File: config.mk
export PLATFORM = ihp-sg13g2
export DESIGN_NAME = out_queue_flat
export DESIGN_NICKNAME = d
export VERILOG_FILES = /design/src/rtl/out_queue_if.sv /design/src/rtl/out_queue.sv /design/src/flat_wrapper.sv
export SDC_FILE = /design/constraint.sdc
export NUM_CORES = 1
export LEC_CHECK = 0
export BUFFER_PORTS_ARGS = -buffer_cell sg13g2_buf_2
export CAP_MARGIN = 20
export CORE_ASPECT_RATIO = 0.9
export CORE_UTILIZATION = 61
export CTS_CLUSTER_SIZE = 8
export DETAILED_ROUTE_END_ITERATION = 16
export PLACE_DENSITY = 0.87
export SLEW_MARGIN = 20
export SYNTH_ARGS = -nofsm -noshare
export SYNTH_HDL_FRONTEND = slang
export SYNTH_SLANG_ARGS = --single-unit
File: constraint.sdc
create_clock -name clk -period 2.6 [get_ports clk]
set_input_delay 0.65 -clock clk [delete_from_list [all_inputs] [get_ports clk]]
set_output_delay 0.65 -clock clk [all_outputs]
set_load 0.02 [all_outputs]
File: src/rtl/out_queue_if.sv
// Interface for the out_queue stage: CPU write strobe and data, plus the
// drain-side valid/ready handshake and status. The queue takes the slave
// modport; the CPU/consumer side takes the master modport.
// Optional macro OUTQ_DROPCNT_EN adds the drop_count status signal.
interface out_queue_if #(
    parameter int AW = 2
);
    logic          doOut;
    logic [7:0]    dbus;
    logic [7:0]    out_data;
    logic          out_valid;
    logic          out_ready;
    logic          full;
    logic [AW:0]   count;
    logic          overflow;
`ifdef OUTQ_DROPCNT_EN
    logic [7:0]    drop_count;
`endif

`ifdef OUTQ_DROPCNT_EN
    modport slave  (input  doOut, dbus, out_ready,
                    output out_data, out_valid, full, count, overflow, drop_count);
    modport master (output doOut, dbus, out_ready,
                    input  out_data, out_valid, full, count, overflow, drop_count);
`else
    modport slave  (input  doOut, dbus, out_ready,
                    output out_data, out_valid, full, count, overflow);
    modport master (output doOut, dbus, out_ready,
                    input  out_data, out_valid, full, count, overflow);
`endif
endinterface

File: src/rtl/out_queue.sv
// out_queue: first-word-fall-through byte FIFO buffering CPU output
// instruction writes for a slow external consumer. Writes into a full queue
// are dropped and flagged by the sticky overflow bit.
// Optional macro OUTQ_DROPCNT_EN adds a saturating dropped-write counter.
module out_queue #(
    parameter int DEPTH = 4,
    parameter int AW    = 2
) (
    input  logic        clk,
    input  logic        reset,
    out_queue_if.slave  q
);
    localparam logic [AW:0] FULL_COUNT = (AW+1)'(DEPTH);

    logic [7:0]    mem [DEPTH];
    logic [AW-1:0] rd_ptr;
    logic [AW-1:0] wr_ptr;
    logic [AW:0]   count_q;
    logic          overflow_q;
    logic          rd;
    logic          wr_ok;
    logic          drop;

    // Status and handshake decode, all from registered state except the
    // strobes, so doOut/dbus never reach an output combinationally.
    always_comb begin
        q.out_valid = (count_q != '0);
        q.full      = (count_q == FULL_COUNT);
        q.count     = count_q;
        q.overflow  = overflow_q;
        q.out_data  = mem[rd_ptr];
        rd          = q.out_valid & q.out_ready;
        wr_ok       = q.doOut & (~q.full | rd);
        drop        = q.doOut & ~wr_ok;
    end

    // Byte storage write port.
    // NOTE: the storage array has no reset; stale bytes are never visible
    // because out_valid gates them, and leaving it unreset keeps it a plain RAM.
    always_ff @(posedge clk) begin
        if (wr_ok) mem[wr_ptr] <= q.dbus;
    end

    // Pointers, occupancy and overflow flag.
    // NOTE: sequential state uses non-blocking assignments so every register
    // samples the pre-edge values regardless of statement order.
    always_ff @(posedge clk or negedge reset) begin
        if (!reset) begin
            rd_ptr     <= '0;
            wr_ptr     <= '0;
            count_q    <= '0;
            overflow_q <= 1'b0;
        end else begin
            if (wr_ok) wr_ptr <= wr_ptr + 1'b1;
            if (rd)    rd_ptr <= rd_ptr + 1'b1;
            case ({wr_ok, rd})
                2'b10:   count_q <= count_q + 1'b1;
                2'b01:   count_q <= count_q - 1'b1;
                default: count_q <= count_q;
            endcase
            if (drop) overflow_q <= 1'b1;
        end
    end

`ifdef OUTQ_DROPCNT_EN
    logic [7:0] drop_count_q;

    // Saturating count of dropped writes, cleared only by reset.
    always_ff @(posedge clk or negedge reset) begin
        if (!reset) begin
            drop_count_q <= '0;
        end else if (drop && drop_count_q != 8'hFF) begin
            drop_count_q <= drop_count_q + 1'b1;
        end
    end

    assign q.drop_count = drop_count_q;
`endif
endmodule

File: src/flat_wrapper.sv
// flat-port wrapper written by rule: the top's interface ports become plain ports
module out_queue_flat 
#(
    parameter int DEPTH = 4,
    parameter int AW    = 2
)
  (clk, reset, q_doOut, q_dbus, q_out_ready, q_out_data, q_out_valid, q_full, q_count, q_overflow);
  out_queue_if #(.AW(AW)) q_i ();
  input  logic clk;
  input  logic reset;
  input wire logic [$bits(q_i.doOut)-1:0] q_doOut;
  input wire logic [$bits(q_i.dbus)-1:0] q_dbus;
  input wire logic [$bits(q_i.out_ready)-1:0] q_out_ready;
  output wire logic [$bits(q_i.out_data)-1:0] q_out_data;
  output wire logic [$bits(q_i.out_valid)-1:0] q_out_valid;
  output wire logic [$bits(q_i.full)-1:0] q_full;
  output wire logic [$bits(q_i.count)-1:0] q_count;
  output wire logic [$bits(q_i.overflow)-1:0] q_overflow;
  assign q_i.doOut = q_doOut;
  assign q_i.dbus = q_dbus;
  assign q_i.out_ready = q_out_ready;
  assign q_out_data = q_i.out_data;
  assign q_out_valid = q_i.out_valid;
  assign q_full = q_i.full;
  assign q_count = q_i.count;
  assign q_overflow = q_i.overflow;
  out_queue #(.DEPTH(DEPTH), .AW(AW)) u_core (.clk(clk), .reset(reset), .q(q_i));
endmodule
==> results of run 1 <==
## cell usage in the layout, fill, tap and decap left out, types with 3 or more instances in the layout
master,Yosys,layout
sg13g2_dfrbpq_1,40,40
sg13g2_nor2_1,4,4
sg13g2_buf_1,1,5
sg13g2_nor2b_1,3,3
sg13g2_nand2_1,4,4
sg13g2_mux4_1,8,8
sg13g2_buf_4,2,9
sg13g2_xor2_1,3,3
sg13g2_buf_2,3,25
sg13g2_tiehi,1,32
sg13g2_mux2_1,32,32
sg13g2_nand3_1,3,3
sg13g2_a21oi_1,3,3
## path summary, 6_finish.rpt
path | start | to | depth (start not counted)
worst max-delay path | u_core.rd_ptr[0] | q_out_data[5] | 3
worst min-delay path | u_core.q.overflow | u_core.q.overflow | 1
worst max register to register | u_core.q.count[0] | u_core.mem[1][5] | 4
worst min register to register | u_core.q.overflow | u_core.q.overflow | 1
max in group asynchronous | reset | u_core.rd_ptr[1] | 1
min in group asynchronous | reset | u_core.q.overflow | 1
## sequential cells by signal (all words and copies together), names as in the netlist
name and count:
u_core.mem 32, u_core.q.count 3, u_core.rd_ptr 2, u_core.wr_ptr 2, u_core.q.overflow 1
## per-stage QoR
stage                     util (%)  area (µm²)  worst slack [ns]  total power [mW]
after global routing          73.5        3890             0.612              2.54
final                         73.5        3890             0.677              2.42
after global placement        71.0        3760             0.947              2.13
after CTS                     73.5        3890             0.671              2.44
after detailed placement      71.0        3760             0.868              2.18
after floorplan                  -        3580              1.18              1.94
## power by group through the flow
stage / combinational, mW / clock, mW / sequential (mW)
after global placement: 0.741 / 0 / 1.39
after CTS: 0.770 / 0.264 / 1.40
after detailed placement: 0.764 / 0 / 1.41
final: 0.759 / 0.258 / 1.40
after global routing: 0.819 / 0.292 / 1.43
after floorplan: 0.580 / 0 / 1.36
## metal layers
metal | track usage [%] | up-vias | part of all wire (%)
Metal5 | 0 | - | 0
Metal1 | - | 602 | -
Metal2 | 16.9 | 548 | 57
Metal3 | 10.8 | 15 | 42
Metal4 | 0 | 0 | 0.94
## synthesized netlist by cell type
master and n:
sg13g2_xor2_1 3, sg13g2_a21o_1 1, sg13g2_nand3_1 3, sg13g2_mux4_1 8, sg13g2_mux2_1 32, sg13g2_nor2_1 4
sg13g2_nand2_1 4, sg13g2_dfrbpq_1 40, sg13g2_tiehi 1, sg13g2_nand3b_1 1, sg13g2_buf_2 3, sg13g2_buf_1 1
sg13g2_a21oi_1 3, sg13g2_inv_1 1, sg13g2_a22oi_1 1, sg13g2_nor3_2 1, sg13g2_or4_1 1, sg13g2_and2_2 1
sg13g2_nand4_1 1, sg13g2_and2_1 2, sg13g2_nor2b_2 1, sg13g2_nor2b_1 3, sg13g2_buf_8 1, sg13g2_nor3_1 2
sg13g2_o21ai_1 2, sg13g2_buf_4 2, sg13g2_nand2b_1 2, sg13g2_nor2_2 1, sg13g2_xnor2_1 2, sg13g2_and4_1 1
## kinds of logic (layout without fill, tap and decap cells)
| group | count (synthesis) | after routing | synth area share, % |
|---|---|---|---|
| AO/OA/AOI/OAI | 7 | 7 | 2.05 |
| XOR/XNOR | 5 | 5 | 2.16 |
| buffers and inverters | 8 | 40 | 2.76 |
| flip-flops | 40 | 40 | 58.4 |
| multiplexers | 40 | 40 | 26.4 |
| other | 1 | 32 | 0.216 |
| AND/OR/NAND/NOR | 28 | 28 | 8.05 |
## area by class of cell
class / count / area, µm² / share of cell area (%)
inverter: 1 / 5.44 / 0.140
sequential: 40 / 1960 / 50.4
multi-input combinational: 80 / 1300 / 33.4
timing repair buffer: 30 / 263 / 6.77
clock buffer: 9 / 131 / 3.36
tie: 32 / 232 / 5.97
==> metrics, run 1 <==
clock slew seen by the registers of the worst setup and hold paths=0.04 ns; Initial DRT Pass Iterations=4; part of the power in combinational logic=31.4%; power share of the sequential group=between 50% and 60%; Final min period=1.92 ns; total power density per cell area=622 nW/µm²; sum of buffers and inverters on the critical path=2; summed negative setup slack over all endpoints=0 ns; count of fill cells added during filler insertion=234; relative contribution of the clock network to total power=10.7%; worst max-slew margin expressed relative to the limit=between 80% and 90%; largest net degree at the start of global routing=9; clock network latency to the later pin of the worst-skew pair=roughly 0.23 ns; antenna violations before repair=0; fmax=520 MHz; Crit-path slowest cell=sg13g2_dfrbpq_1; htree depth=3; combined global-route utilization of all metal layers=under 10%; share of the clock period used by the worst path after layout=73.9%; die area=11900 µm²; Cell Count, Final, Fillers Out=192; floorplan core area=5290 µm²; number of max-cap violations=0; maximum fanout count along the critical path=6; synthesized instance count=129; stage delay of the slowest cell on the critical path=approximately 0.34 ns; mean routed wirelength per cell=between 20 and 30 µm; Worst VDD drop=4.52 mV; category of the worst setup path launch point=register; setup slack, reg-to-reg=between 1 and 1.5 ns; Residual DRC=0; via count of the first global-routing pass=1261; via count normalized by instance count=6.07; TritonCTS Buffers=9; wire length of the first global-routing pass=8290 µm; placed insts=about 180; tap cells=0; width of the die=113 µm; starting density of the core=between 60% and 70%; endpoint type of the worst setup path=output pin; Crit Path Category=register to output pin; path class of the lowest-slack min-delay path=register to register; number of max-slew violations in the final report=0; Hold Fails Final Rpt=0; register bit total from synthesis=40; post-synthesis sequential area ratio=58.4%; count of standard-cell rows=18; ratio of cells with drive above 1 in the final layout=19.8%; Die Height=105 µm; RePlAce Congestion=about 0.47; largest delay contributor family on the critical path=buffers and inverters; net load switching power=591 µW; Diodes inserted=0; Mapped Area=3360 µm²; total via count in the routed design=between 1000 and 1500; portion of synthesized cell area occupied by the leading cell type=roughly three fifths; cell type with the highest aggregate area in the netlist=sg13g2_dfrbpq_1; Req. time, crit path=roughly 2.0 ns; port buffer count=25; IO Count=26; critical path arrival=1.27 ns; initial DRC count=53; cells taking the most area after synthesis=sg13g2_dfrbpq_1 (58%), sg13g2_mux2_1 (17%), sg13g2_mux4_1 (9.1%); area growth from synthesis to final layout=15.8%; Internal Dissipation=1.83 mW; LEAKAGE=111 nW; # setup viols final=0; post-CTS repair timing setup buffer count=0; cells traversed along the worst timing path=buf_1 -> mux4_1 -> buf_2; total length of routed Metal3 wires=2210 µm; clock skew=0.00399 ns; half-perimeter wire length after placement=about 3800 µm; global route total overflow=0; CTS-repair resized insts=0; unique cell type count in the Yosys netlist=30; Hold-fix buffers, CTS=0; Metal2 Routed Length=2960 µm; routed wire length=5220 µm; clk sinks=40; outcome=complete, no violations; mean instance size in the synthesized netlist=between 20 and 30 µm²; buffer levels on the longest clock path=2; clock tree from TritonCTS=built; total Metal4 wirelength after detailed routing=about 49 µm; number of max-fanout violations in the final report=0; count of warnings emitted by yosys=1; slew at the pin with the worst max-slew slack=0.473 ns; antenna violation net count after detailed routing=0; CTS Root Cell=sg13g2_buf_4; net total in the final layout=roughly 200; hold slack final=0.288 ns; net switching fraction of the power=24.4%; setup repair after global routing missed its margin=false
Power figures use the tool's default switching activity.
==> run 2, diff against run 1 <==
ABC_AREA = 1   (was unset)
CORE_UTILIZATION = 51   (was 61)
PLACE_DENSITY = 0.77   (was 0.87)
clock period = 1.7 ns   (was 2.6 ns; I/O delays follow)
==> run 2 against run 1 <==
Cell area up 1.0%; wire length increased by 3.9%; clock power increased by 52%; combinational power increased by 36%; flip-flop and latch count unchanged; utilization decreased by 13 points; total power up 42%; critical path depth up 2; synthesized area grew 2.0%; first-iteration DRC count grew 15%; register-to-register slack worse by 0.73 ns; via count grew 24%; critical path type unchanged; largest cell class unchanged; largest power group unchanged.
==> metrics, run 2 <==
Total Power=3.44 mW; half-perimeter wire length after placement=roughly 4100 µm; worst flop-to-flop path endpoint=u_core.mem[0][6]; wire length of the first global-routing pass=approximately 9000 µm; r2r worst-path depth=8; Metal2 Routed Length=slightly below 3000 µm; Internal Dissipation=2.44 mW; start of the worst register-to-register path=u_core.q.count[0]; net load switching power=999 µW; largest net degree at the start of global routing=9; launch instance of the worst min-delay path=u_core.q.overflow; Diodes inserted=0; outcome=complete, no violations; Req. time, crit path=about 1.3 ns; Final min period=1.49 ns; number of max-slew violations in the final report=0; buffer levels on the longest clock path=2; antenna violation net count after detailed routing=0; clock network latency to the later pin of the worst-skew pair=0.22 ns; CTS Root Cell=sg13g2_buf_4; category of the worst setup path launch point=register; CP Launch Point=u_core.rd_ptr[0]; most common cell after layout, fill and taps aside=sg13g2_nand2_1; net switching fraction of the power=about 29%; register bank with the most flops=u_core.mem; die area=13700 µm²; cells taking the most area after synthesis=sg13g2_dfrbpq_1 (57%), sg13g2_nand2_1 (11%), sg13g2_o21ai_1 (9.0%); LEAKAGE=around 180 nW; critical path arrival=1.07 ns; share of the clock period used by the worst path after layout=between 80% and 90%; relative contribution of the clock network to total power=11.4%; clock skew=0.00284 ns; number of max-fanout violations in the final report=0; fmax=671 MHz; Most used DFF post-synth=sg13g2_dfrbpq_1; Metal2 demand-to-capacity share in global routing=14.5%; summed negative setup slack over all endpoints=0 ns; floorplan core area=6500 µm²; via count normalized by instance count=5.30; mean instance size in the synthesized netlist=16.7 µm²; Mapped Area=3420 µm²; antenna violations before repair=0; global route total overflow=0; Die Height=~110 µm; part of the power in combinational logic=30.0%; TritonCTS Buffers=9; most frequent cell after synthesis=sg13g2_nand2_1; global routing usage on Metal3=10.3%; placed insts=264; maximum fanout count along the critical path=8; post-synthesis sequential area ratio=57.2%; ratio of cells with drive above 1 in the final layout=14.7%; path class of the lowest-slack min-delay path=register to register; area growth from synthesis to final layout=14.7%; Residual DRC=0; routed wire length=5430 µm; portion of synthesized cell area occupied by the leading cell type=57.2%; combined global-route utilization of all metal layers=just over 6%; most congested layer reported by global routing=Metal2; count of standard-cell rows=20; total via count in the routed design=1448; endpoint type of the worst setup path=output pin; total Metal4 wirelength after detailed routing=32 µm; setup repair after global routing missed its margin=false; Hold Fails Final Rpt=0; synthesized instance count=205; routing usage on Metal4=0%; worst hold stages=2; setup slack, reg-to-reg=0.55 ns; clock slew seen by the registers of the worst setup and hold paths=0.04 ns; via count of the first global-routing pass=1515; total length of routed Metal3 wires=2450 µm; Final Core Density=60.5%; htree depth=3; register bit total from synthesis=40; flip-flop count of the largest register after layout=32; most common library cells after synthesis=sg13g2_nand2_1 (53), sg13g2_dfrbpq_1 (40), sg13g2_o21ai_1 (34); # setup viols final=0; cell type with the highest aggregate area in the netlist=sg13g2_dfrbpq_1; Cell Count, Final, Fillers Out=273; IO Count=26; tap cells=0; number of max-cap violations=0; clock tree from TritonCTS=built; net total in the final layout=287; Hold-fix buffers, CTS=0; Initial DRT Pass Iterations=4; width of the die=121 µm; final design instance area without fill=3930 µm²; count of warnings emitted by yosys=1; initial DRC count=61; CTS-repair resized insts=0; power share of the sequential group=slightly below 60%; port buffer count=25; slew at the pin with the worst max-slew slack=0.235 ns; Crit Path Category=register to output pin; cell area after placement=between 3000 and 4000 µm²; highest-count cells in the layout ignoring fill and taps=sg13g2_nand2_1 (53), sg13g2_dfrbpq_1 (40), sg13g2_o21ai_1 (34), sg13g2_tiehi (32), sg13g2_buf_2 (25); RePlAce Congestion=between 0.4 and 0.5; mean routed wirelength per cell=19.9 µm; post-CTS repair timing setup buffer count=0; unique cell type count in the Yosys netlist=19; Worst VDD drop=14.6 mV; total power density per cell area=875 nW/µm²; endpoint with the worst hold slack=u_core.q.overflow; worst max-slew margin expressed relative to the limit=90.6%; starting density of the core=52.7%; clk sinks=40
-- run 2: changes by cell type in the layout (fill, tap and decap cells not counted), moves of 2 or more --
cell,change
sg13g2_xnor2_1,+3
sg13g2_buf_1,+8
sg13g2_and2_1,-2
sg13g2_xor2_1,-2
sg13g2_nand2_1,+49
sg13g2_mux4_1,-8
sg13g2_a22oi_1,+7
sg13g2_a21oi_1,+15
sg13g2_nand2b_1,-2
sg13g2_mux2_1,-32
sg13g2_o21ai_1,+32
sg13g2_inv_1,+17
sg13g2_nand2_2,+3
-- run 2: worst max-delay path, cell delays in order, from the launching register on --
cell             delay [ns]
sg13g2_dfrbpq_1        0.21
sg13g2_inv_1           0.12
sg13g2_buf_1           0.19
sg13g2_nand2_1         0.09
sg13g2_a22oi_1         0.11
sg13g2_buf_2           0.12
-- run 2: worst max-delay path by stage --
stage	cells after the start	end
after floorplan	5	q_out_data[1]
after global placement	9	u_core.mem[0][6]
after detailed placement	9	u_core.mem[0][6]
after CTS	5	q_out_data[0]
after global routing	5	q_out_data[0]
final	5	q_out_data[0]
-- run 2: logic make-up after synthesis --
logic type                synth area share [%]
and+or+nand+nor                           15.6
DFF                                       57.2
xor gates and xnor gates                  2.54
buffers and inverters                     8.11
other                                    0.212
AOI/OAI and AO/OA                         16.3
-- run 2: power groups by stage --
stage	Sequential [mW]	Clock (mW)	Combinational, mW
after detailed placement	2.03	0	1.04
final	2.02	0.391	1.03
after global routing	2.05	0.442	1.15
after floorplan	2.00	0	0.767
after CTS	2.02	0.402	1.04
after global placement	2.03	0	1.01
-- run 2: area by class of cell --
class | instances | area, µm²
fill | 342 | 2570
clock buffer | 9 | 131
inverter | 19 | 105
sequential | 40 | 1960
multi-input combinational | 135 | 1180
timing repair buffer | 38 | 321
tie | 32 | 232
-- run 2: through the flow --
stage	setup WS, ns	hold slack, ns
after floorplan	0.497	0.260
after global routing	0.0989	0.297
after detailed placement	0.354	0.277
after global placement	0.406	0.276
after CTS	0.199	0.288
final	0.210	0.284
-- run 2: metal layers --
| metal | up-vias | share of wire, % |
|---|---|---|
| Metal3 | 12 | 45 |
| Metal2 | 626 | 54 |
| Metal5 | - | 0 |
| Metal1 | 810 | - |
| Metal4 | 0 | 0.59 |
